This design was run with modified .lib files in place of the original ASAP7 PDK's. Gate delays, capacitances and power were changed (see the excerpt below), so these are not the results of the original ASAP7. The PDK's .lef, .gds and wire RC files are unchanged.

$ cat src/rtl/riskbes_pkg.sv
// Shared definitions for the divide sequencer: width, divide funct3 codes,
// controller state encoding and small op-decode helpers.
package riskbes_pkg;

    localparam int XLEN = 32;

    // M-extension divide/remainder funct3 encodings
    localparam logic [2:0] F3_DIV  = 3'b100;
    localparam logic [2:0] F3_DIVU = 3'b101;
    localparam logic [2:0] F3_REM  = 3'b110;
    localparam logic [2:0] F3_REMU = 3'b111;

    typedef enum logic [1:0] {
        IDLE = 2'd0,
        CALC = 2'd1,
        DONE = 2'd2
    } div_state_e;

    // funct3[0] selects the unsigned variants
    function automatic logic op_is_unsigned(input logic [2:0] funct3);
        return funct3[0];
    endfunction

    // funct3[1] selects remainder instead of quotient
    function automatic logic op_is_rem(input logic [2:0] funct3);
        return funct3[1];
    endfunction

endpackage

$ cat src/rtl/div_iter_step.sv
// One restoring-division iteration: shift the next dividend bit into the
// partial remainder, trial-subtract the divisor, restore on borrow.
module div_iter_step #(
    parameter int XLEN = 32
) (
    input  logic [XLEN:0]   rem,
    input  logic [XLEN-1:0] quo,
    input  logic [XLEN-1:0] divisor,
    output logic [XLEN:0]   rem_next,
    output logic [XLEN-1:0] quo_next
);

    logic [XLEN:0] shifted;
    logic [XLEN:0] diff;

    // The quotient register doubles as the dividend shift register: its MSB
    // is the next dividend bit, and quotient bits enter from the LSB.
    assign shifted = {rem[XLEN-1:0], quo[XLEN-1]};
    assign diff    = shifted - {1'b0, divisor};

    // Partial remainder is always below the divisor, so the top bit of the
    // XLEN+1 difference is a clean borrow flag.
    always_comb begin
        if (diff[XLEN]) begin
            rem_next = shifted;
            quo_next = {quo[XLEN-2:0], 1'b0};
        end else begin
            rem_next = diff;
            quo_next = {quo[XLEN-2:0], 1'b1};
        end
    end

endmodule

$ cat src/rtl/div_sequencer.sv
// Multi-cycle divide/remainder controller sitting beside the MDU. Freezes the
// front of the pipeline while a restoring division runs, then presents the
// result until the downstream pipeline is free to take it.
module div_sequencer
    import riskbes_pkg::*;
#(
    parameter int XLEN = riskbes_pkg::XLEN
) (
    input  logic            clk_i,
    input  logic            rst_i,
    input  logic            start_i,
    input  logic [2:0]      funct3_i,
    input  logic [XLEN-1:0] dividend_i,
    input  logic [XLEN-1:0] divisor_i,
    input  logic            flush_i,
    input  logic            busywait_i,
    output logic            stall_o,
    output logic            valid_o,
    output logic [XLEN-1:0] result_o
);

    localparam int              CNT_W    = $clog2(XLEN);
    localparam logic [CNT_W-1:0] CNT_LAST = CNT_W'(XLEN - 1);
    localparam logic [XLEN-1:0] MIN_INT  = {1'b1, {(XLEN-1){1'b0}}};

    div_state_e       state_reg, state_next;
    logic [CNT_W-1:0] count_reg, count_next;
    logic [XLEN:0]    rem_reg, rem_next;
    logic [XLEN-1:0]  quo_reg, quo_next;
    logic [XLEN-1:0]  dsr_reg, dsr_next;
    logic [XLEN-1:0]  result_reg, result_next;
    logic             is_rem_reg, is_rem_next;
    logic             neg_q_reg, neg_q_next;
    logic             neg_r_reg, neg_r_next;

    // Operand decode for the instruction currently presented in EX
    logic            op_unsigned;
    logic            op_rem;
    logic            a_neg;
    logic            b_neg;
    logic [XLEN-1:0] a_mag;
    logic [XLEN-1:0] b_mag;
    logic            div_zero;
    logic            sgn_overflow;
    logic            accept;

    assign op_unsigned  = op_is_unsigned(funct3_i);
    assign op_rem       = op_is_rem(funct3_i);
    assign a_neg        = !op_unsigned && dividend_i[XLEN-1];
    assign b_neg        = !op_unsigned && divisor_i[XLEN-1];
    // Two's-complement negation of MIN_INT wraps back to MIN_INT, which is
    // exactly its unsigned magnitude.
    assign a_mag        = a_neg ? (~dividend_i + 1'b1) : dividend_i;
    assign b_mag        = b_neg ? (~divisor_i + 1'b1) : divisor_i;
    assign div_zero     = (divisor_i == '0);
    assign sgn_overflow = !op_unsigned && (dividend_i == MIN_INT) && (&divisor_i);
    assign accept       = (state_reg == IDLE) && start_i && !flush_i;

    // Single iteration datapath fed from the working registers
    logic [XLEN:0]   step_rem;
    logic [XLEN-1:0] step_quo;

    div_iter_step #(
        .XLEN (XLEN)
    ) u_step (
        .rem      (rem_reg),
        .quo      (quo_reg),
        .divisor  (dsr_reg),
        .rem_next (step_rem),
        .quo_next (step_quo)
    );

    // Sign fix-up applied to the outputs of the final iteration
    logic [XLEN-1:0] q_final;
    logic [XLEN-1:0] r_final;

    assign q_final = neg_q_reg ? (~step_quo + 1'b1) : step_quo;
    assign r_final = neg_r_reg ? (~step_rem[XLEN-1:0] + 1'b1) : step_rem[XLEN-1:0];

    // Next-state and datapath-load decisions; flush overrides everything
    always_comb begin
        state_next  = state_reg;
        count_next  = count_reg;
        rem_next    = rem_reg;
        quo_next    = quo_reg;
        dsr_next    = dsr_reg;
        result_next = result_reg;
        is_rem_next = is_rem_reg;
        neg_q_next  = neg_q_reg;
        neg_r_next  = neg_r_reg;

        unique case (state_reg)
            IDLE: begin
                if (accept) begin
                    is_rem_next = op_rem;
                    neg_q_next  = a_neg ^ b_neg;
                    neg_r_next  = a_neg;
                    rem_next    = '0;
                    quo_next    = a_mag;
                    dsr_next    = b_mag;
                    count_next  = '0;
                    if (div_zero) begin
                        // Quotient all-ones, remainder is the raw dividend
                        result_next = op_rem ? dividend_i : '1;
                        state_next  = DONE;
                    end else if (sgn_overflow) begin
                        result_next = op_rem ? '0 : MIN_INT;
                        state_next  = DONE;
                    end else begin
                        state_next  = CALC;
                    end
                end
            end
            CALC: begin
                rem_next   = step_rem;
                quo_next   = step_quo;
                count_next = count_reg + 1'b1;
                if (count_reg == CNT_LAST) begin
                    result_next = is_rem_reg ? r_final : q_final;
                    state_next  = DONE;
                end
            end
            DONE: begin
                if (!busywait_i) begin
                    state_next = IDLE;
                end
            end
            default: begin
                state_next = IDLE;
            end
        endcase

        if (flush_i) begin
            state_next = IDLE;
            count_next = '0;
        end
    end

    // State and datapath registers; reset clears everything including result
    always_ff @(posedge clk_i) begin
        if (rst_i) begin
            state_reg  <= IDLE;
            count_reg  <= '0;
            rem_reg    <= '0;
            quo_reg    <= '0;
            dsr_reg    <= '0;
            result_reg <= '0;
            is_rem_reg <= 1'b0;
            neg_q_reg  <= 1'b0;
            neg_r_reg  <= 1'b0;
        end else begin
            state_reg  <= state_next;
            count_reg  <= count_next;
            rem_reg    <= rem_next;
            quo_reg    <= quo_next;
            dsr_reg    <= dsr_next;
            result_reg <= result_next;
            is_rem_reg <= is_rem_next;
            neg_q_reg  <= neg_q_next;
            neg_r_reg  <= neg_r_next;
        end
    end

    // Stall covers the accept cycle and the whole iteration phase; the
    // result register only changes on entry to DONE, so it holds elsewhere.
    assign stall_o  = !rst_i && (accept || (state_reg == CALC));
    assign valid_o  = (state_reg == DONE);
    assign result_o = result_reg;

endmodule

$ cat config.mk
export PLATFORM = asap7
export DESIGN_NAME = div_sequencer
export DESIGN_NICKNAME = d
export VERILOG_FILES = /design/src/rtl/riskbes_pkg.sv /design/src/rtl/div_iter_step.sv /design/src/rtl/div_sequencer.sv
export SDC_FILE = /design/constraint.sdc
export NUM_CORES = 1
export LEC_CHECK = 0
export BUFFER_PORTS_ARGS = -buffer_cell BUFx4_ASAP7_75t_R
export CAP_MARGIN = 10
export CORE_ASPECT_RATIO = 0.75
export CORE_MARGIN = 1.2
export CORE_UTILIZATION = 56
export CORNER = TC
export DETAILED_ROUTE_END_ITERATION = 8
export PLACE_DENSITY_LB_ADDON = 0.2
export SYNTH_ARGS = -nofsm -noshare
export SYNTH_HDL_FRONTEND = slang
export SYNTH_SLANG_ARGS = --single-unit
export TC_NLDM_LIB_FILES = /design/modified/asap7sc7p5t_AO_RVT_TT_nldm_211120.lib /design/modified/asap7sc7p5t_INVBUF_RVT_TT_nldm_220122.lib /design/modified/asap7sc7p5t_OA_RVT_TT_nldm_211120.lib /design/modified/asap7sc7p5t_SIMPLE_RVT_TT_nldm_211120.lib /design/modified/asap7sc7p5t_SEQ_RVT_TT_nldm_220123.lib
$ cat constraint.sdc
# times in ps, capacitances in fF
create_clock -name clk_i -period 360 [get_ports clk_i]
set_clock_uncertainty 5 [all_clocks]
set_input_delay 72 -clock clk_i [delete_from_list [all_inputs] [get_ports clk_i]]
set_output_delay 72 -clock clk_i [all_outputs]
set_load 1 [all_outputs]
$ cat asap7_excerpts/config.mk
# Some lines of asap7/config.mk
# A value set with ?= is a default, which the design's own settings replace.
export DONT_USE_CELLS          = *x1p*_ASAP7* *xp*_ASAP7*
export DONT_USE_CELLS          += SDF* ICG*
export IO_PLACER_H             ?= M4
export IO_PLACER_V             ?= M5
export PLACE_DENSITY ?= 0.60
export MIN_ROUTING_LAYER       ?= M2
export MIN_CLK_ROUTING_LAYER   ?= M4
export MAX_ROUTING_LAYER       ?= M7
$ cat asap7_excerpts/tech.lef
# Some lines of asap7/lef/asap7_tech_1x_201209.lef
LAYER M1
  TYPE ROUTING ;
  DIRECTION VERTICAL ;
  PITCH 0.036 ;
  WIDTH 0.018 ;
END M1
LAYER M2
  TYPE ROUTING ;
  DIRECTION HORIZONTAL ;
  WIDTH 0.018 ;
  PITCH 0.045 0.036 ;
END M2
LAYER M3
  TYPE ROUTING ;
  DIRECTION VERTICAL ;
  PITCH 0.036 ;
  WIDTH 0.018 ;
END M3
LAYER M4
  TYPE ROUTING ;
  DIRECTION HORIZONTAL ;
  PITCH 0.048 ;
  WIDTH 0.024 ;
END M4
LAYER M5
  TYPE ROUTING ;
  DIRECTION VERTICAL ;
  PITCH 0.048 ;
  WIDTH 0.024 ;
END M5
LAYER M6
  TYPE ROUTING ;
  DIRECTION HORIZONTAL ;
  PITCH 0.064 ;
  WIDTH 0.032 ;
END M6
LAYER M7
  TYPE ROUTING ;
  DIRECTION VERTICAL ;
  PITCH 0.064 ;
  WIDTH 0.032 ;
  TYPE ROUTING ;
  DIRECTION VERTICAL ;
END M7
# Some lines of asap7/lef/asap7sc7p5t_28_R_1x_220121a.lef
SITE asap7sc7p5t
  CLASS CORE ;
  SIZE 0.054 BY 0.270 ;
END asap7sc7p5t
$ cat asap7_excerpts/setRC.tcl
# Some lines of asap7/setRC.tcl
# Resistance in kohm and capacitance in fF, per um of wire. Final timing uses extracted values instead.
set_layer_rc -layer M2 -resistance 4.62311E-02 -capacitance 1.84542E-01
set_layer_rc -layer M3 -resistance 3.63251E-02 -capacitance 1.53955E-01
set_layer_rc -layer M4 -resistance 2.03083E-02 -capacitance 1.89434E-01
set_layer_rc -layer M5 -resistance 1.93005E-02 -capacitance 1.71593E-01
set_layer_rc -layer M6 -resistance 1.18619E-02 -capacitance 1.76146E-01
set_layer_rc -layer M7 -resistance 1.25311E-02 -capacitance 1.47030E-01
set_wire_rc -signal -resistance 3.23151E-02 -capacitance 1.73323E-01
set_wire_rc -clock -resistance 5.13971E-02 -capacitance 1.44549E-01
$ cat asap7_excerpts/modified/cells.lib
/* modified .lib: these are not the original PDK's values */
/* An excerpt, not the whole library; the values are the modified ones that the flow read. Cells:
   for some kinds of gate, the type with the most instances after synthesis of the first run. Some
   cells of the worst setup path after synthesis of the first run are included. Delay tables are
   given for some arcs of that path, cut to the rows and columns near its slews and loads. Where
   several tables fit an arc's edges, the slowest sets its delay; tables that set no delay on this
   path are left out. The other tables are samples, cut to their first index points. Units and
   nominal conditions, the same in each file, are given once. Other cells, attributes and tables are
   omitted. */
/* /design/modified/asap7sc7p5t_AO_RVT_TT_nldm_211120.lib (modified) */
library (asap7sc7p5t_AO_RVT_TT_nldm_211120) {
  delay_model : table_lookup;
  capacitive_load_unit (1,ff);
  leakage_power_unit : "1pW";
  time_unit : "1ps";
  voltage_unit : "1V";
  nom_voltage : 0.7;
  lu_table_template (delay_template_7x7_x1) {
    variable_1 : input_net_transition;
    variable_2 : total_output_net_capacitance;
  }
  power_lut_template (power_template_7x7_x1) {
    variable_1 : input_transition_time;
    variable_2 : total_output_net_capacitance;
  }
  cell (AO21x1_ASAP7_75t_R) {
    area : 0.08748;
    leakage_power () {
      value : 256.013;
    }
    pin (Y) {
      direction : output;
      function : "(A1 * A2) + (B)";
      max_capacitance : 46.08;
      internal_power () {
        related_pin : "B";
        when : "(!A1 * !A2)";
        rise_power (power_template_7x7_x1) {
          index_1 ("5, 10");
          index_2 ("0.72, 1.44, 2.88");
          values ( \
            "0.0899541, 0.0935621, 0.0965161", \
            "0.0862517, 0.0896559, 0.0927184" \
          );
        }
      }
    }
    pin (A1) {
      direction : input;
      capacitance : 0.43926;
      rise_capacitance : 0.43926;
      fall_capacitance : 0.432508;
    }
    pin (A2) {
      direction : input;
      capacitance : 0.450316;
      rise_capacitance : 0.450316;
      fall_capacitance : 0.449992;
    }
    pin (B) {
      direction : input;
      capacitance : 0.450882;
      rise_capacitance : 0.445963;
      fall_capacitance : 0.450882;
    }
  }
  cell (AO21x2_ASAP7_75t_R) {
    area : 0.10206;
    pin (Y) {
      direction : output;
      function : "(A1 * A2) + (B)";
      max_capacitance : 92.16;
      timing () {
        related_pin : "A2";
        timing_sense : positive_unate;
        timing_type : combinational;
        cell_fall (delay_template_7x7_x1) {
          index_1 ("20, 40");
          index_2 ("1.44, 2.88, 5.76");
          values ( \
            "22.4021, 25.1694, 29.7437", \
            "27.1609, 29.9184, 34.4767" \
          );
        }
      }
    }
    pin (A1) {
      direction : input;
      capacitance : 0.439508;
      rise_capacitance : 0.439508;
      fall_capacitance : 0.433525;
    }
    pin (A2) {
      direction : input;
      capacitance : 0.451722;
      rise_capacitance : 0.451722;
      fall_capacitance : 0.451404;
    }
    pin (B) {
      direction : input;
      capacitance : 0.452232;
      rise_capacitance : 0.446513;
      fall_capacitance : 0.452232;
    }
  }
}
/* /design/modified/asap7sc7p5t_INVBUF_RVT_TT_nldm_220122.lib (modified) */
library (asap7sc7p5t_INVBUF_RVT_TT_nldm_211120) {
  lu_table_template (delay_template_7x7_x1) {
    variable_1 : input_net_transition;
    variable_2 : total_output_net_capacitance;
  }
  cell (BUFx2_ASAP7_75t_R) {
    area : 0.0729;
    leakage_power () {
      value : 206.003;
    }
    pin (Y) {
      direction : output;
      function : "A";
      max_capacitance : 92.16;
    }
    pin (A) {
      direction : input;
      capacitance : 0.598392;
      rise_capacitance : 0.598392;
      fall_capacitance : 0.598338;
    }
  }
  cell (BUFx6f_ASAP7_75t_R) {
    area : 0.1458;
    pin (Y) {
      direction : output;
      function : "A";
      max_capacitance : 184.32;
      timing () {
        related_pin : "A";
        timing_sense : positive_unate;
        timing_type : combinational;
        cell_fall (delay_template_7x7_x1) {
          index_1 ("5, 10");
          index_2 ("5.76, 11.52");
          values ( \
            "8.69006, 10.4948", \
            "9.56938, 11.3777" \
          );
        }
      }
    }
    pin (A) {
      direction : input;
      capacitance : 1.34721;
      rise_capacitance : 1.34589;
      fall_capacitance : 1.34721;
    }
  }
  cell (INVx1_ASAP7_75t_R) {
    area : 0.04374;
    leakage_power () {
      value : 78.273;
    }
    pin (Y) {
      direction : output;
      function : "!A";
      max_capacitance : 46.08;
      timing () {
        related_pin : "A";
        timing_sense : negative_unate;
        timing_type : combinational;
        cell_fall (delay_template_7x7_x1) {
          index_1 ("10, 20, 40");
          index_2 ("0.72, 1.44");
          values ( \
            "5.32198, 7.01012", \
            "6.97321, 9.22827", \
            "9.15561, 12.2976" \
          );
        }
      }
    }
    pin (A) {
      direction : input;
      capacitance : 0.576533;
      rise_capacitance : 0.576533;
      fall_capacitance : 0.576272;
    }
  }
}
/* /design/modified/asap7sc7p5t_OA_RVT_TT_nldm_211120.lib (modified) */
library (asap7sc7p5t_OA_RVT_TT_nldm_211120) {
  lu_table_template (delay_template_7x7_x1) {
    variable_1 : input_net_transition;
    variable_2 : total_output_net_capacitance;
  }
  cell (OA21x2_ASAP7_75t_R) {
    area : 0.10206;
    leakage_power () {
      value : 232.947;
    }
    pin (Y) {
      direction : output;
      function : "(A1 * B) + (A2 * B)";
      max_capacitance : 92.16;
      timing () {
        related_pin : "A2";
        timing_sense : positive_unate;
        timing_type : combinational;
        cell_rise (delay_template_7x7_x1) {
          index_1 ("5, 10");
          index_2 ("1.44, 2.88");
          values ( \
            "10.2444, 12.0807", \
            "10.9794, 12.8163" \
          );
        }
      }
    }
    pin (A1) {
      direction : input;
      capacitance : 0.576871;
      rise_capacitance : 0.569031;
      fall_capacitance : 0.576871;
    }
    pin (A2) {
      direction : input;
      capacitance : 0.608287;
      rise_capacitance : 0.607281;
      fall_capacitance : 0.608287;
    }
    pin (B) {
      direction : input;
      capacitance : 0.59556;
      rise_capacitance : 0.59556;
      fall_capacitance : 0.587715;
    }
  }
}
/* /design/modified/asap7sc7p5t_SIMPLE_RVT_TT_nldm_211120.lib (modified) */
library (asap7sc7p5t_SIMPLE_RVT_TT_nldm_211120) {
  lu_table_template (delay_template_7x7_x1) {
    variable_1 : input_net_transition;
    variable_2 : total_output_net_capacitance;
  }
  power_lut_template (power_template_7x7_x1) {
    variable_1 : input_transition_time;
    variable_2 : total_output_net_capacitance;
  }
  cell (AND2x2_ASAP7_75t_R) {
    area : 0.08748;
    leakage_power () {
      value : 280.1;
    }
    pin (Y) {
      direction : output;
      function : "(A * B)";
      max_capacitance : 92.16;
      timing () {
        related_pin : "A";
        timing_sense : positive_unate;
        timing_type : combinational;
        cell_fall (delay_template_7x7_x1) {
          index_1 ("10, 20");
          index_2 ("1.44, 2.88, 5.76");
          values ( \
            "11.297, 12.9759, 15.7015", \
            "13.2182, 14.8364, 17.5804" \
          );
        }
      }
    }
    pin (A) {
      direction : input;
      capacitance : 0.396327;
      rise_capacitance : 0.396327;
      fall_capacitance : 0.385484;
    }
    pin (B) {
      direction : input;
      capacitance : 0.431584;
      rise_capacitance : 0.43134;
      fall_capacitance : 0.431584;
    }
  }
  cell (FAx1_ASAP7_75t_R) {
    area : 0.20412;
    pin (CON) {
      direction : output;
      function : "(!A * !B) + (!A * !CI) + (!B * !CI)";
      max_capacitance : 46.08;
      timing () {
        related_pin : "CI";
        timing_sense : negative_unate;
        timing_type : combinational;
        when : "(!A * B)";
        cell_rise (delay_template_7x7_x1) {
          index_1 ("5, 10");
          index_2 ("0.72, 1.44, 2.88");
          values ( \
            "11.3028, 14.8589, 21.8257", \
            "12.2441, 15.7853, 22.7579" \
          );
        }
      }
    }
    pin (SN) {
      direction : output;
      function : "(A * B * !CI) + (A * !B * CI) + (!A * B * CI) + (!A * !B * !CI)";
      max_capacitance : 46.08;
    }
    pin (A) {
      direction : input;
      capacitance : 1.69907;
      rise_capacitance : 1.69566;
      fall_capacitance : 1.69907;
    }
    pin (B) {
      direction : input;
      capacitance : 1.85694;
      rise_capacitance : 1.85615;
      fall_capacitance : 1.85694;
    }
    pin (CI) {
      direction : input;
      capacitance : 1.38985;
      rise_capacitance : 1.38784;
      fall_capacitance : 1.38985;
    }
  }
  cell (MAJx2_ASAP7_75t_R) {
    area : 0.13122;
    leakage_power () {
      value : 302.827;
    }
    pin (Y) {
      direction : output;
      function : "(A * B) + (A * C) + (B * C)";
      max_capacitance : 92.16;
    }
    pin (A) {
      direction : input;
      capacitance : 0.555785;
      rise_capacitance : 0.555446;
      fall_capacitance : 0.555785;
    }
    pin (B) {
      direction : input;
      capacitance : 1.04877;
      rise_capacitance : 1.04046;
      fall_capacitance : 1.04877;
    }
    pin (C) {
      direction : input;
      capacitance : 0.891879;
      rise_capacitance : 0.891879;
      fall_capacitance : 0.891106;
    }
  }
  cell (NAND2x1_ASAP7_75t_R) {
    area : 0.08748;
    leakage_power () {
      value : 108.57;
    }
    pin (Y) {
      direction : output;
      function : "(!A) + (!B)";
      max_capacitance : 46.08;
      timing () {
        related_pin : "A";
        timing_sense : negative_unate;
        timing_type : combinational;
        cell_rise (delay_template_7x7_x1) {
          index_1 ("5, 10, 20");
          index_2 ("0.72, 1.44");
          values ( \
            "6.74512, 8.67185", \
            "7.86013, 9.8501", \
            "10.238, 12.1904" \
          );
        }
      }
    }
    pin (A) {
      direction : input;
      capacitance : 0.930772;
      rise_capacitance : 0.930772;
      fall_capacitance : 0.896733;
    }
    pin (B) {
      direction : input;
      capacitance : 0.930911;
      rise_capacitance : 0.929512;
      fall_capacitance : 0.930911;
    }
  }
  cell (NOR2x1_ASAP7_75t_R) {
    area : 0.08748;
    leakage_power () {
      value : 164.126;
    }
    pin (Y) {
      direction : output;
      function : "(!A * !B)";
      max_capacitance : 46.08;
      timing () {
        related_pin : "A";
        timing_sense : negative_unate;
        timing_type : combinational;
        cell_rise (delay_template_7x7_x1) {
          index_1 ("5, 10");
          index_2 ("0.72, 1.44");
          values ( \
            "4.55811, 5.93602", \
            "5.29656, 6.68534" \
          );
        }
      }
    }
    pin (A) {
      direction : input;
      capacitance : 0.821115;
      rise_capacitance : 0.790269;
      fall_capacitance : 0.821115;
    }
    pin (B) {
      direction : input;
      capacitance : 0.834088;
      rise_capacitance : 0.834088;
      fall_capacitance : 0.832062;
    }
  }
  cell (OR3x1_ASAP7_75t_R) {
    area : 0.08748;
    leakage_power () {
      value : 194.609;
    }
    pin (Y) {
      direction : output;
      function : "(A) + (B) + (C)";
      max_capacitance : 46.08;
      timing () {
        related_pin : "A";
        timing_sense : positive_unate;
        timing_type : combinational;
        cell_rise (delay_template_7x7_x1) {
          index_1 ("5, 10, 20");
          index_2 ("0.72, 1.44, 2.88");
          values ( \
            "7.71673, 9.4917, 12.8648", \
            "8.68863, 10.4602, 13.8387", \
            "10.3561, 12.132, 15.5142" \
          );
        }
      }
    }
    pin (A) {
      direction : input;
      capacitance : 0.567849;
      rise_capacitance : 0.567849;
      fall_capacitance : 0.565836;
    }
    pin (B) {
      direction : input;
      capacitance : 0.53094;
      rise_capacitance : 0.520073;
      fall_capacitance : 0.53094;
    }
    pin (C) {
      direction : input;
      capacitance : 0.531214;
      rise_capacitance : 0.519334;
      fall_capacitance : 0.531214;
    }
  }
  cell (XNOR2x2_ASAP7_75t_R) {
    area : 0.16038;
    leakage_power () {
      value : 328.786;
    }
    pin (Y) {
      direction : output;
      function : "(A * B) + (!A * !B)";
      max_capacitance : 92.16;
      timing () {
        related_pin : "B";
        timing_sense : negative_unate;
        timing_type : combinational;
        when : "!A";
        cell_fall (delay_template_7x7_x1) {
          index_1 ("5, 10");
          index_2 ("1.44, 2.88, 5.76");
          values ( \
            "27.3036, 30.227, 34.9801", \
            "28.4905, 31.3869, 36.1442" \
          );
        }
      }
      internal_power () {
        related_pin : "B";
        when : "!A";
        rise_power (power_template_7x7_x1) {
          index_1 ("5, 10");
          index_2 ("1.44, 2.88");
          values ( \
            "0.367268, 0.373147", \
            "0.364299, 0.369934" \
          );
        }
      }
    }
    pin (A) {
      direction : input;
      capacitance : 0.972655;
      rise_capacitance : 0.968393;
      fall_capacitance : 0.972655;
    }
    pin (B) {
      direction : input;
      capacitance : 0.940348;
      rise_capacitance : 0.940348;
      fall_capacitance : 0.83577;
    }
  }
}
/* /design/modified/asap7sc7p5t_SEQ_RVT_TT_nldm_220123.lib (modified) */
library (asap7sc7p5t_SEQ_RVT_TT_nldm_220123) {
  lu_table_template (delay_template_7x7) {
    variable_1 : input_net_transition;
    variable_2 : total_output_net_capacitance;
  }
  power_lut_template (passive_power_template_7x1) {
    variable_1 : input_transition_time;
  }
  cell (DFFHQNx1_ASAP7_75t_R) {
    area : 0.2916;
    leakage_power () {
      value : 429.608;
    }
    pin (QN) {
      direction : output;
      function : "IQN";
      max_capacitance : 46.08;
      timing () {
        related_pin : "CLK";
        timing_sense : non_unate;
        timing_type : rising_edge;
        cell_rise (delay_template_7x7) {
          index_1 ("5, 10");
          index_2 ("1.44, 2.88");
          values ( \
            "39.3365, 45.3681", \
            "40.6522, 46.6851" \
          );
        }
      }
    }
    pin (CLK) {
      direction : input;
      capacitance : 0.436757;
      rise_capacitance : 0.43651;
      fall_capacitance : 0.436757;
      internal_power () {
        when : "(!D * !QN)";
        fall_power (passive_power_template_7x1) {
          index_1 ("5, 10, 20");
          values ( \
            "0.573837, 0.570405, 0.564506" \
          );
        }
      }
    }
    pin (D) {
      direction : input;
      capacitance : 0.514116;
      rise_capacitance : 0.514116;
      fall_capacitance : 0.51125;
    }
    ff (IQN,IQNN) {
      clocked_on : "CLK";
      next_state : "!D";
    }
  }
}
(results with the modified .lib)
== The excerpt's cells in the synthesized netlist of the first run ==
{| class="wikitable"
|+ Cells by type
! library cell !! number !! area (sq um)
|-
| DFFHQNx1 || 138 || 40.241
|-
| AO21x1 || 136 || 11.897
|-
| AND2x2 || 132 || 11.547
|-
| INVx1 || 123 || 5.380
|-
| XNOR2x2 || 114 || 18.283
|-
| OA21x2 || 113 || 11.533
|-
| NAND2x1 || 96 || 8.398
|-
| OR3x1 || 92 || 8.048
|-
| BUFx2 || 89 || 6.488
|-
| NOR2x1 || 51 || 4.461
|-
| MAJx2 || 16 || 2.100
|-
| AO21x2 || 3 || 0.306
|-
| FAx1 || 1 || 0.204
|-
| BUFx6f || 1 || 0.146
|-
| types not in the excerpt (30) || 493 || 61.630
|-
| all cells || 1598 || 190.663
|}

== Slew, load and delay along the worst setup path after synthesis of the first run ==
No wires, ideal clock.

* Path type: reg-to-reg
* Launch clock arrival: 0.0 ps

{| class="wikitable"
|+ Arcs
! library cell !! arc !! edges !! input slew (ps) !! load capacitance (fF) !! cell delay (ps)
|-
| DFFHQNx1 || CLK to QN || rise to rise || 0.0 || 2.26 || 41.5
|-
| INVx1 || A to Y || rise to fall || 24.2 || 1.33 || 9.5
|-
| AND2x2 || A to Y || fall to fall || 10.2 || 2.00 || 12.0
|-
| FAx1 || CI to CON || fall to rise || 6.1 || 1.86 || 17.1
|-
| MAJx2 || C to Y || rise to rise || 32.5 || 1.14 || 17.6
|-
| OA21x2 || A2 to Y || rise to rise || 7.4 || 1.38 || 10.5
|-
| AO21x2 || A1 to Y || rise to rise || 6.0 || 2.05 || 17.6
|-
| AOI211x1 || A1 to Y || rise to fall || 11.6 || 2.79 || 22.4
|-
| OA211x2 || A1 to Y || fall to fall || 36.6 || 1.35 || 19.6
|-
| BUFx6f || A to Y || fall to fall || 7.6 || 9.13 || 10.2
|-
| XNOR2x1 || B to Y || fall to fall || 7.2 || 6.23 || 27.8
|-
| AO21x2 || A2 to Y || fall to fall || 35.4 || 2.91 || 28.9
|-
| AOI22x1 || A1 to Y || fall to rise || 13.3 || 3.92 || 21.7
|-
| AND5x2 || B to Y || rise to rise || 35.0 || 5.34 || 26.5
|-
| AO31x2 || A2 to Y || rise to rise || 17.4 || 0.94 || 18.1
|-
| XNOR2x2 || B to Y || rise to fall || 9.1 || 0.57 || 26.5
|-
| OA222x2 || A2 to Y || fall to fall || 7.2 || 0.76 || 13.6
|-
| AOI21x1 || A2 to Y || fall to rise || 5.7 || 0.51 || 7.7
|}

* Arrival time: 348.8 ps
* Data required time: 340.0 ps
* Setup slack: -8.8 ps

(results with the modified .lib)
==> summary.md, run 1 <==
| Metric | Value |
|---|---|
| Clock sinks | `138` |
| Iter 0 DRT Violations | `300` |
| Placed cell count | `~1.9k` |
| Register-to-register setup slack | `-6 ps` |
| Syn nets | `around 1.7k` |
| Multi-input logic area | `139.3 µm²` |
| Internal power | `about 0.00096 W` |
| CP Class | `reg2reg` |
| Flop pwr share | `a little under two fifths` |
| FF-to-FF path depth | `19` |
| Tcrit/Tclk final | `101.6%` |
| Post-route ant nets | `0` |
| Endpoints failing hold | `0` |
| Core Region | `roughly 330 µm²` |
| Clock share of power | `approximately a third` |
| R2r endpoint | `result_o[28]` |
| Hold Path Depth | `1` |
| HPWL Detailed | `around 3.5 mm` |
| Cts hold-fix bufs | `0` |
| Final core utilization | `65.83%` |
| Run status | `complete, but fails checks` |
| Vias in the first global route | `~14k` |
| Commonest cells after routing, fill and taps aside | `144 x BUFx3, 138 x DFFHQNx1, 132 x AO21x1` |
| # DRC | `0` |
| Sw frac | `30.20%` |
| Slew Limit Fails | `0` |
| # nets final | `between 1.5k and 2k` |
| Clk buf depth | `2` |
| Gr ovfl total | `0` |
| Average size of a mapped cell | `~0.12 µm²` |
| CP startpoint kind | `flip-flop` |
| Dpl ws | `-23.76 ps` |
| Sequential area share after synthesis | `21.11%` |
| H-Tree Level Count | `4` |
| RSZ-0062 raised after global routing | `true` |
| #FFs+latches synth | `138` |
| Share of layout cells above drive strength 1 | `~49%` |
| Gp weighted congestion | `between 0.6 and 0.7` |
| Skew-Pair Late Insertion Delay | `between 40 and 50 ps` |
| Failing checks | `negative setup slack` |
| DR WL/cell | `2.468 µm` |
| Max transition margin | `between 40% and 50%` |
| Ports | `106` |
| Fin crit period | `about 370 ps` |
| Most used flip-flop cell after synthesis | `DFFHQNx1` |
| Hold Path Origin | `result_o[3]` |
| Worst Slack Setup Final | `-5.819 ps` |
| Sw power | `between 0.0004 and 0.0005 W` |
| # diodes | `0` |
| Die X | `23.71 µm` |
| Area delta synth->final | `14.75%` |
| # port buffers | `104` |
| Crit-path max FO | `11` |
| HP Class | `reg2reg` |
| Drt first pass iters | `4` |
| F_max | `around 2700 MHz` |
| WP data required | `391 ps` |
| Die H | `between 15 and 20 µm` |
| CP endpoint kind | `flip-flop` |
| Setup violators final | `15` |
| Worst hold slack | `about 38 ps` |
| Worst hold endpoint | `result_o[3]` |
| Fill cells | `between 1.5k and 2k` |
| Synth warnings | `1` |
| First-pass GRT wire length | `roughly 7.2 mm` |
| PwrDens | `between 6000 and 7000 mW/mm²` |
| Leakage power | `395.2 nW` |
| Die Area | `around 440 µm²` |
| Arr. time, crit path | `just under 400 ps` |
| WL final | `roughly 4.7 mm` |
| Register area | `roughly 40 µm²` |
| Synth async-reset ratio | `0%` |
| Starting Density | `between 50% and 60%` |
| CTS root buffer | `BUFx4` |
| Rows | `58` |
| Max VDD drop | `between 3000 and 4000 µV` |
| Total number of vias | `15.95k` |
| Largest net degree at the start of global routing | `89` |
| Max-cap violations | `0` |
| Worst-margin pin slew | `180.9 ps` |
| Combinational Power Share | `between 30% and 40%` |
| CTS tree | `done` |
| Final Non-Filler Cells | `about 1.9k` |
| Post-Syn Area | `between 150 and 200 µm²` |
| Synthesized netlist cell count | `1598` |
| Reg clk slew, reported paths | `10 ps` |
| GRT Total Usage | `approximately an eighth` |
| CTS Buf Count | `17` |
| Vias per cell | `~8.3` |
| FF-to-FF Start | `dsr_reg[0]` |
| Commonest non-fill, non-tap cell in the layout | `BUFx3` |
| Synth cell types | `44` |
## worst max path at each step
stage / endpoint / startpoint
after detailed placement: result_o[13] / dividend_i[3]
final: result_o[28] / dsr_reg[0]
after global routing: result_o[14] / dsr_reg[0]
after global placement: result_o[30] / dividend_i[3]
after floorplan: result_o[17] / dsr_reg[0]
after CTS: result_o[20] / dsr_reg[0]
## stage by stage
step | area (µm²) | power [W] | setup TNS, ps
after global routing | 218.8 | 0.001411 | -148.7
final | 218.8 | 0.001379 | -40.97
after CTS | 216.6 | 0.001369 | -9.546
after detailed placement | 210.6 | 0.0009135 | -532.4
after global placement | 210.6 | 0.0009105 | -494.0
after floorplan | 190.7 | 0.0008199 | -21.12
## layer usage
| layer | global-route usage [%] | part of all wire [%] | up-vias | wire [µm] |
|---|---|---|---|---|
| M2 | 32.43 | 39 | 8691 | 1824 |
| M4 | 3.052 | 12 | 119 | 580 |
| M5 | 2.350 | 2.4 | 0 | 114 |
| M3 | 24.36 | 47 | 1128 | 2213 |
| M7 | 0 | 0 | - | 0 |
| M6 | 0 | 0 | 0 | 0 |
| M1 | - | - | 6013 | - |
## synth_stat cells, types with 10 or more instances
cell type	instances	area share [%]
NOR2x1	51	2.3
XOR2x2	47	4.0
AND2x2	132	6.1
AOI21x1	29	1.8
BUFx2	89	3.4
AOI211x1	10	0.92
OAI21x1	16	0.98
AND4x1	32	1.7
MAJx2	16	1.1
AO21x1	136	6.2
OAI22x1	27	2.1
XNOR2x2	114	9.6
OA21x2	113	6.0
AO221x1	17	1.3
NAND2x1	96	4.4
OR2x2	33	1.5
AO31x2	11	1.3
DFFHQNx1	138	21
OR3x1	92	4.2
OR4x1	18	0.96
INVx1	123	2.8
AND5x1	11	0.67
OA211x2	88	5.4
AND3x1	80	3.7
## what timing repair did
item,CTS,global route
resized for setup,1,28
setup endpoints to repair,21,26
setup buffers,8,11
pin swaps,12,42
## worst max-delay path, cell delays in order, from the launching register on
cell      delay [ps]
DFFHQNx1          40
INVx1              8
AND2x2            12
FAx1              17
MAJx2             18
OA21x2            11
AO21x2            18
AOI211x1          18
BUFx3             12
OA211x2           21
XNOR2x1           22
BUFx5             15
OA211x2           17
OA211x2           20
AND5x2            17
AO21x2            25
BUFx3             10
OA211x2           17
OR3x1             17
OA211x2           15
## area by class of cell
cell class                 instances  area share (%)
clock buffer                      23           2.046
timing repair buffer             262           11.50
sequential                       138           18.39
inverter                         126           2.546
clock inverter                     9          0.2999
tap                              116           1.546
multi-input combinational       1243           63.67
## power by group through the flow
stage               Combinational [W]  Clock (W)  Sequential (W)
floorplan                    0.000305          0        0.000515
detailed placement           0.000398          0        0.000515
global route                 0.000430   0.000472        0.000509
CTS                          0.000404   0.000456        0.000509
global placement             0.000395          0        0.000515
finish                       0.000413   0.000457        0.000508
## kinds of logic after synthesis
family                     after synthesis  synth area share (%)
and+or+nand+nor                        565                 27.15
AOI/OAI and AO/OA                      487                 29.36
buffers and inverters                  217                 6.439
xor gates and xnor gates               174                 14.74
DFF                                    138                 21.11
adders and majority gates               17                 1.208
No activity file was read; power rests on OpenSTA's default activity.
==> run 2, diff against run 1 <==
--- a/config.mk
+++ b/config.mk
@@ -9,10 +9,10 @@
 export CAP_MARGIN = 10
 export CORE_ASPECT_RATIO = 0.75
 export CORE_MARGIN = 1.2
-export CORE_UTILIZATION = 56
+export CORE_UTILIZATION = 50
 export CORNER = TC
 export DETAILED_ROUTE_END_ITERATION = 8
-export PLACE_DENSITY_LB_ADDON = 0.2
+export PLACE_DENSITY = 0.72
 export SYNTH_ARGS = -nofsm -noshare
 export SYNTH_HDL_FRONTEND = slang
 export SYNTH_SLANG_ARGS = --single-unit
(results with the modified .lib)
==> run 2 against run 1 <==
Compared with the run above:
- the run still ends with negative setup slack unresolved
- clock power increased by 35%
- combinational power about the same
- global-route usage decreased by 0.82 points
- count of clock-buffer cells in the layout decreased by 3
- utilization decreased by 7.3 points
- setup slack improved by 2.5 ps
- maximum frequency increased by 0.68%
==> summary.md, run 2 (synthesized netlist as in run 1, its figures left out) <==
| Metric | Value |
|---|---|
| Clk buf depth | `2` |
| Register-to-register setup slack | `-3 ps` |
| Worst Slack Setup Final | `-3.357 ps` |
| Fill cells | `between 1.5k and 2k` |
| Crit-path max FO | `5` |
| Reg clk slew, reported paths | `around 6.8 ps` |
| Die H | `19.31 µm` |
| M3 routed WL | `2.291 mm` |
| Die X | `~25 µm` |
| Largest net degree at the start of global routing | `~90` |
| Leakage power | `396.4 nW` |
| Max VDD drop | `around 3000 µV` |
| Failing checks | `negative setup slack` |
| Max transition margin | `between 40% and 50%` |
| Vias per cell | `8.313` |
| Crit path from | `dsr_reg[0]` |
| Starting Density | `between 50% and 60%` |
| Hold Path Origin | `result_o[7]` |
| Clock sinks | `138` |
| Internal power | `approximately 0.0011 W` |
| Gr ovfl total | `0` |
| H-Tree Level Count | `4` |
| Setup_tns | `-4.958 ps` |
| Fin crit period | `around 360 ps` |
| Tcrit/Tclk final | `100.9%` |
| WL final | `around 4.8 mm` |
| Sw power | `between 0.0004 and 0.0005 W` |
| Sw frac | `between 20% and 30%` |
| Skew-Pair Late Insertion Delay | `about 40 ps` |
| Clock share of power | `between 40% and 50%` |
| Iter 0 DRT Violations | `352` |
| Slew Limit Fails | `0` |
| Register area | `between 40 and 50 µm²` |
| # nets final | `around 1.8k` |
| Vias in the first global route | `13.96k` |
| CTS Buf Count | `17` |
| Commonest cells after routing, fill and taps aside | `138 x DFFHQNx1, 135 x BUFx3, 130 x AO21x1` |
| Rows | `62` |
| # diodes | `0` |
| Share of layout cells above drive strength 1 | `about half` |
| CP endpoint kind | `flip-flop` |
| GRT Total Usage | `11.95%` |
| Gp weighted congestion | `around 0.6` |
| Setup violators final | `3` |
| PwrDens | `6993 mW/mm²` |
| CP startpoint kind | `flip-flop` |
| Top sig layer | `M5` |
| Ports | `106` |
| FF-to-FF Start | `dsr_reg[0]` |
| DR WL M4 | `545 µm` |
| CTS tree | `done` |
| Post-route ant nets | `0` |
| WP data required | `382 ps` |
| Worst-margin pin slew | `168.6 ps` |
| First-pass GRT wire length | `approximately 7.3 mm` |
| Final core utilization | `~60%` |
| Cts hold-fix bufs | `0` |
| Die Area | `481.8 µm²` |
| # DRC | `0` |
| CTS root buffer | `BUFx8` |
| HP Class | `reg2reg` |
| DR WL/cell | `2.524 µm` |
| Drt first pass iters | `6` |
| Multi-input logic area | `139.3 µm²` |
| Combinational Power Share | `a little over a quarter` |
| Endpoints failing hold | `0` |
| # port buffers | `~100` |
| Run status | `complete, but fails checks` |
| Max-cap violations | `0` |
| Area delta synth->final | `15.52%` |
| Commonest non-fill, non-tap cell in the layout | `DFFHQNx1` |
| CP Class | `reg2reg` |
| Arr. time, crit path | `385 ps` |
| Wire length on M2 | `roughly 1.9 mm` |
| Core Region | `376.0 µm²` |
| F_max | `approximately 2800 MHz` |
| Flop pwr share | `around 33%` |
| HPWL Detailed | `roughly 3.6 mm` |
| RSZ-0062 raised after global routing | `true` |
| Total number of vias | `15.89k` |
-- run 2: cell count changes in the layout (fill, tap and decap cells not counted), sizes merged --
cell / previous run / this run
BUF: 285 / 269
CKINVDC: 0 / 2
INV: 135 / 136
-- run 2: per-layer routing --
metal / GRT usage [%] / vias to the layer above
M1: - / 5993
M2: 29.78 / 8740
M3: 23.23 / 1036
M4: 2.858 / 125
M5: 2.123 / 0
M6: 0 / 0
M7: 0 / -
-- run 2: layout make-up --
type	count	share of cell area (%)
clock buffer	20	2.767
sequential	138	18.27
tap	124	1.642
clock inverter	12	0.7215
multi-input combinational	1243	63.25
inverter	126	2.522
timing repair buffer	249	10.83
-- run 2: timing repair --
action	CTS	global route
gates resized for setup	0	23
setup endpoints to repair	7	28
setup buffers	3	13
pin swaps	2	38
gates cloned	0	0
-- run 2: path summary, 6_finish.rpt --
| check | endpoint | cells after the start |
|---|---|---|
| worst min-delay path | result_o[7] | 1 |
| worst min register to register | result_o[7] | 1 |
| worst max register to register | result_o[14] | 18 |
| worst max-delay path | result_o[14] | 18 |
-- run 2: critical path, stage by stage (launching register included) --
cell and delay [ps]:
DFFHQNx1 39, INVx1 8, AND2x2 13, FAx1 16
MAJx2 18, OA21x2 11, AO21x2 18, AOI211x1 13
BUFx3 11, OA211x2 21, XNOR2x1 28, AO21x2 27
AOI22x1 10, BUFx3 10, AND4x2 19, AO31x2 19
XOR2x1 18, AO221x1 28, OA211x2 14
-- run 2: per-stage QoR --
stage | power [W] | instance area, µm² | cells | setup WS [ps] | hold WS [ps]
2_1_floorplan | 0.0008199 | 190.7 | 1598 | -8.708 | 35.79
3_3_place_gp | 0.0009091 | 209.8 | 1864 | -25.25 | 37.45
3_5_place_dp | 0.0009113 | 209.8 | 1864 | -27.24 | 37.88
4_1_cts | 0.001530 | 217.8 | 1899 | 0.6556 | 38.22
5_1_grt | 0.001576 | 220.3 | 1912 | -11.79 | 39.37
6_report | 0.001540 | 220.3 | 1912 | -3.357 | 37.57
-- run 2: power groups by stage --
stage | Combinational, W | Sequential (W) | Clock (W)
floorplan | 0.000305 | 0.000515 | 0
global placement | 0.000393 | 0.000516 | 0
detailed placement | 0.000395 | 0.000516 | 0
CTS | 0.000398 | 0.000511 | 0.000621
global route | 0.000428 | 0.000511 | 0.000637
finish | 0.000411 | 0.000510 | 0.000619
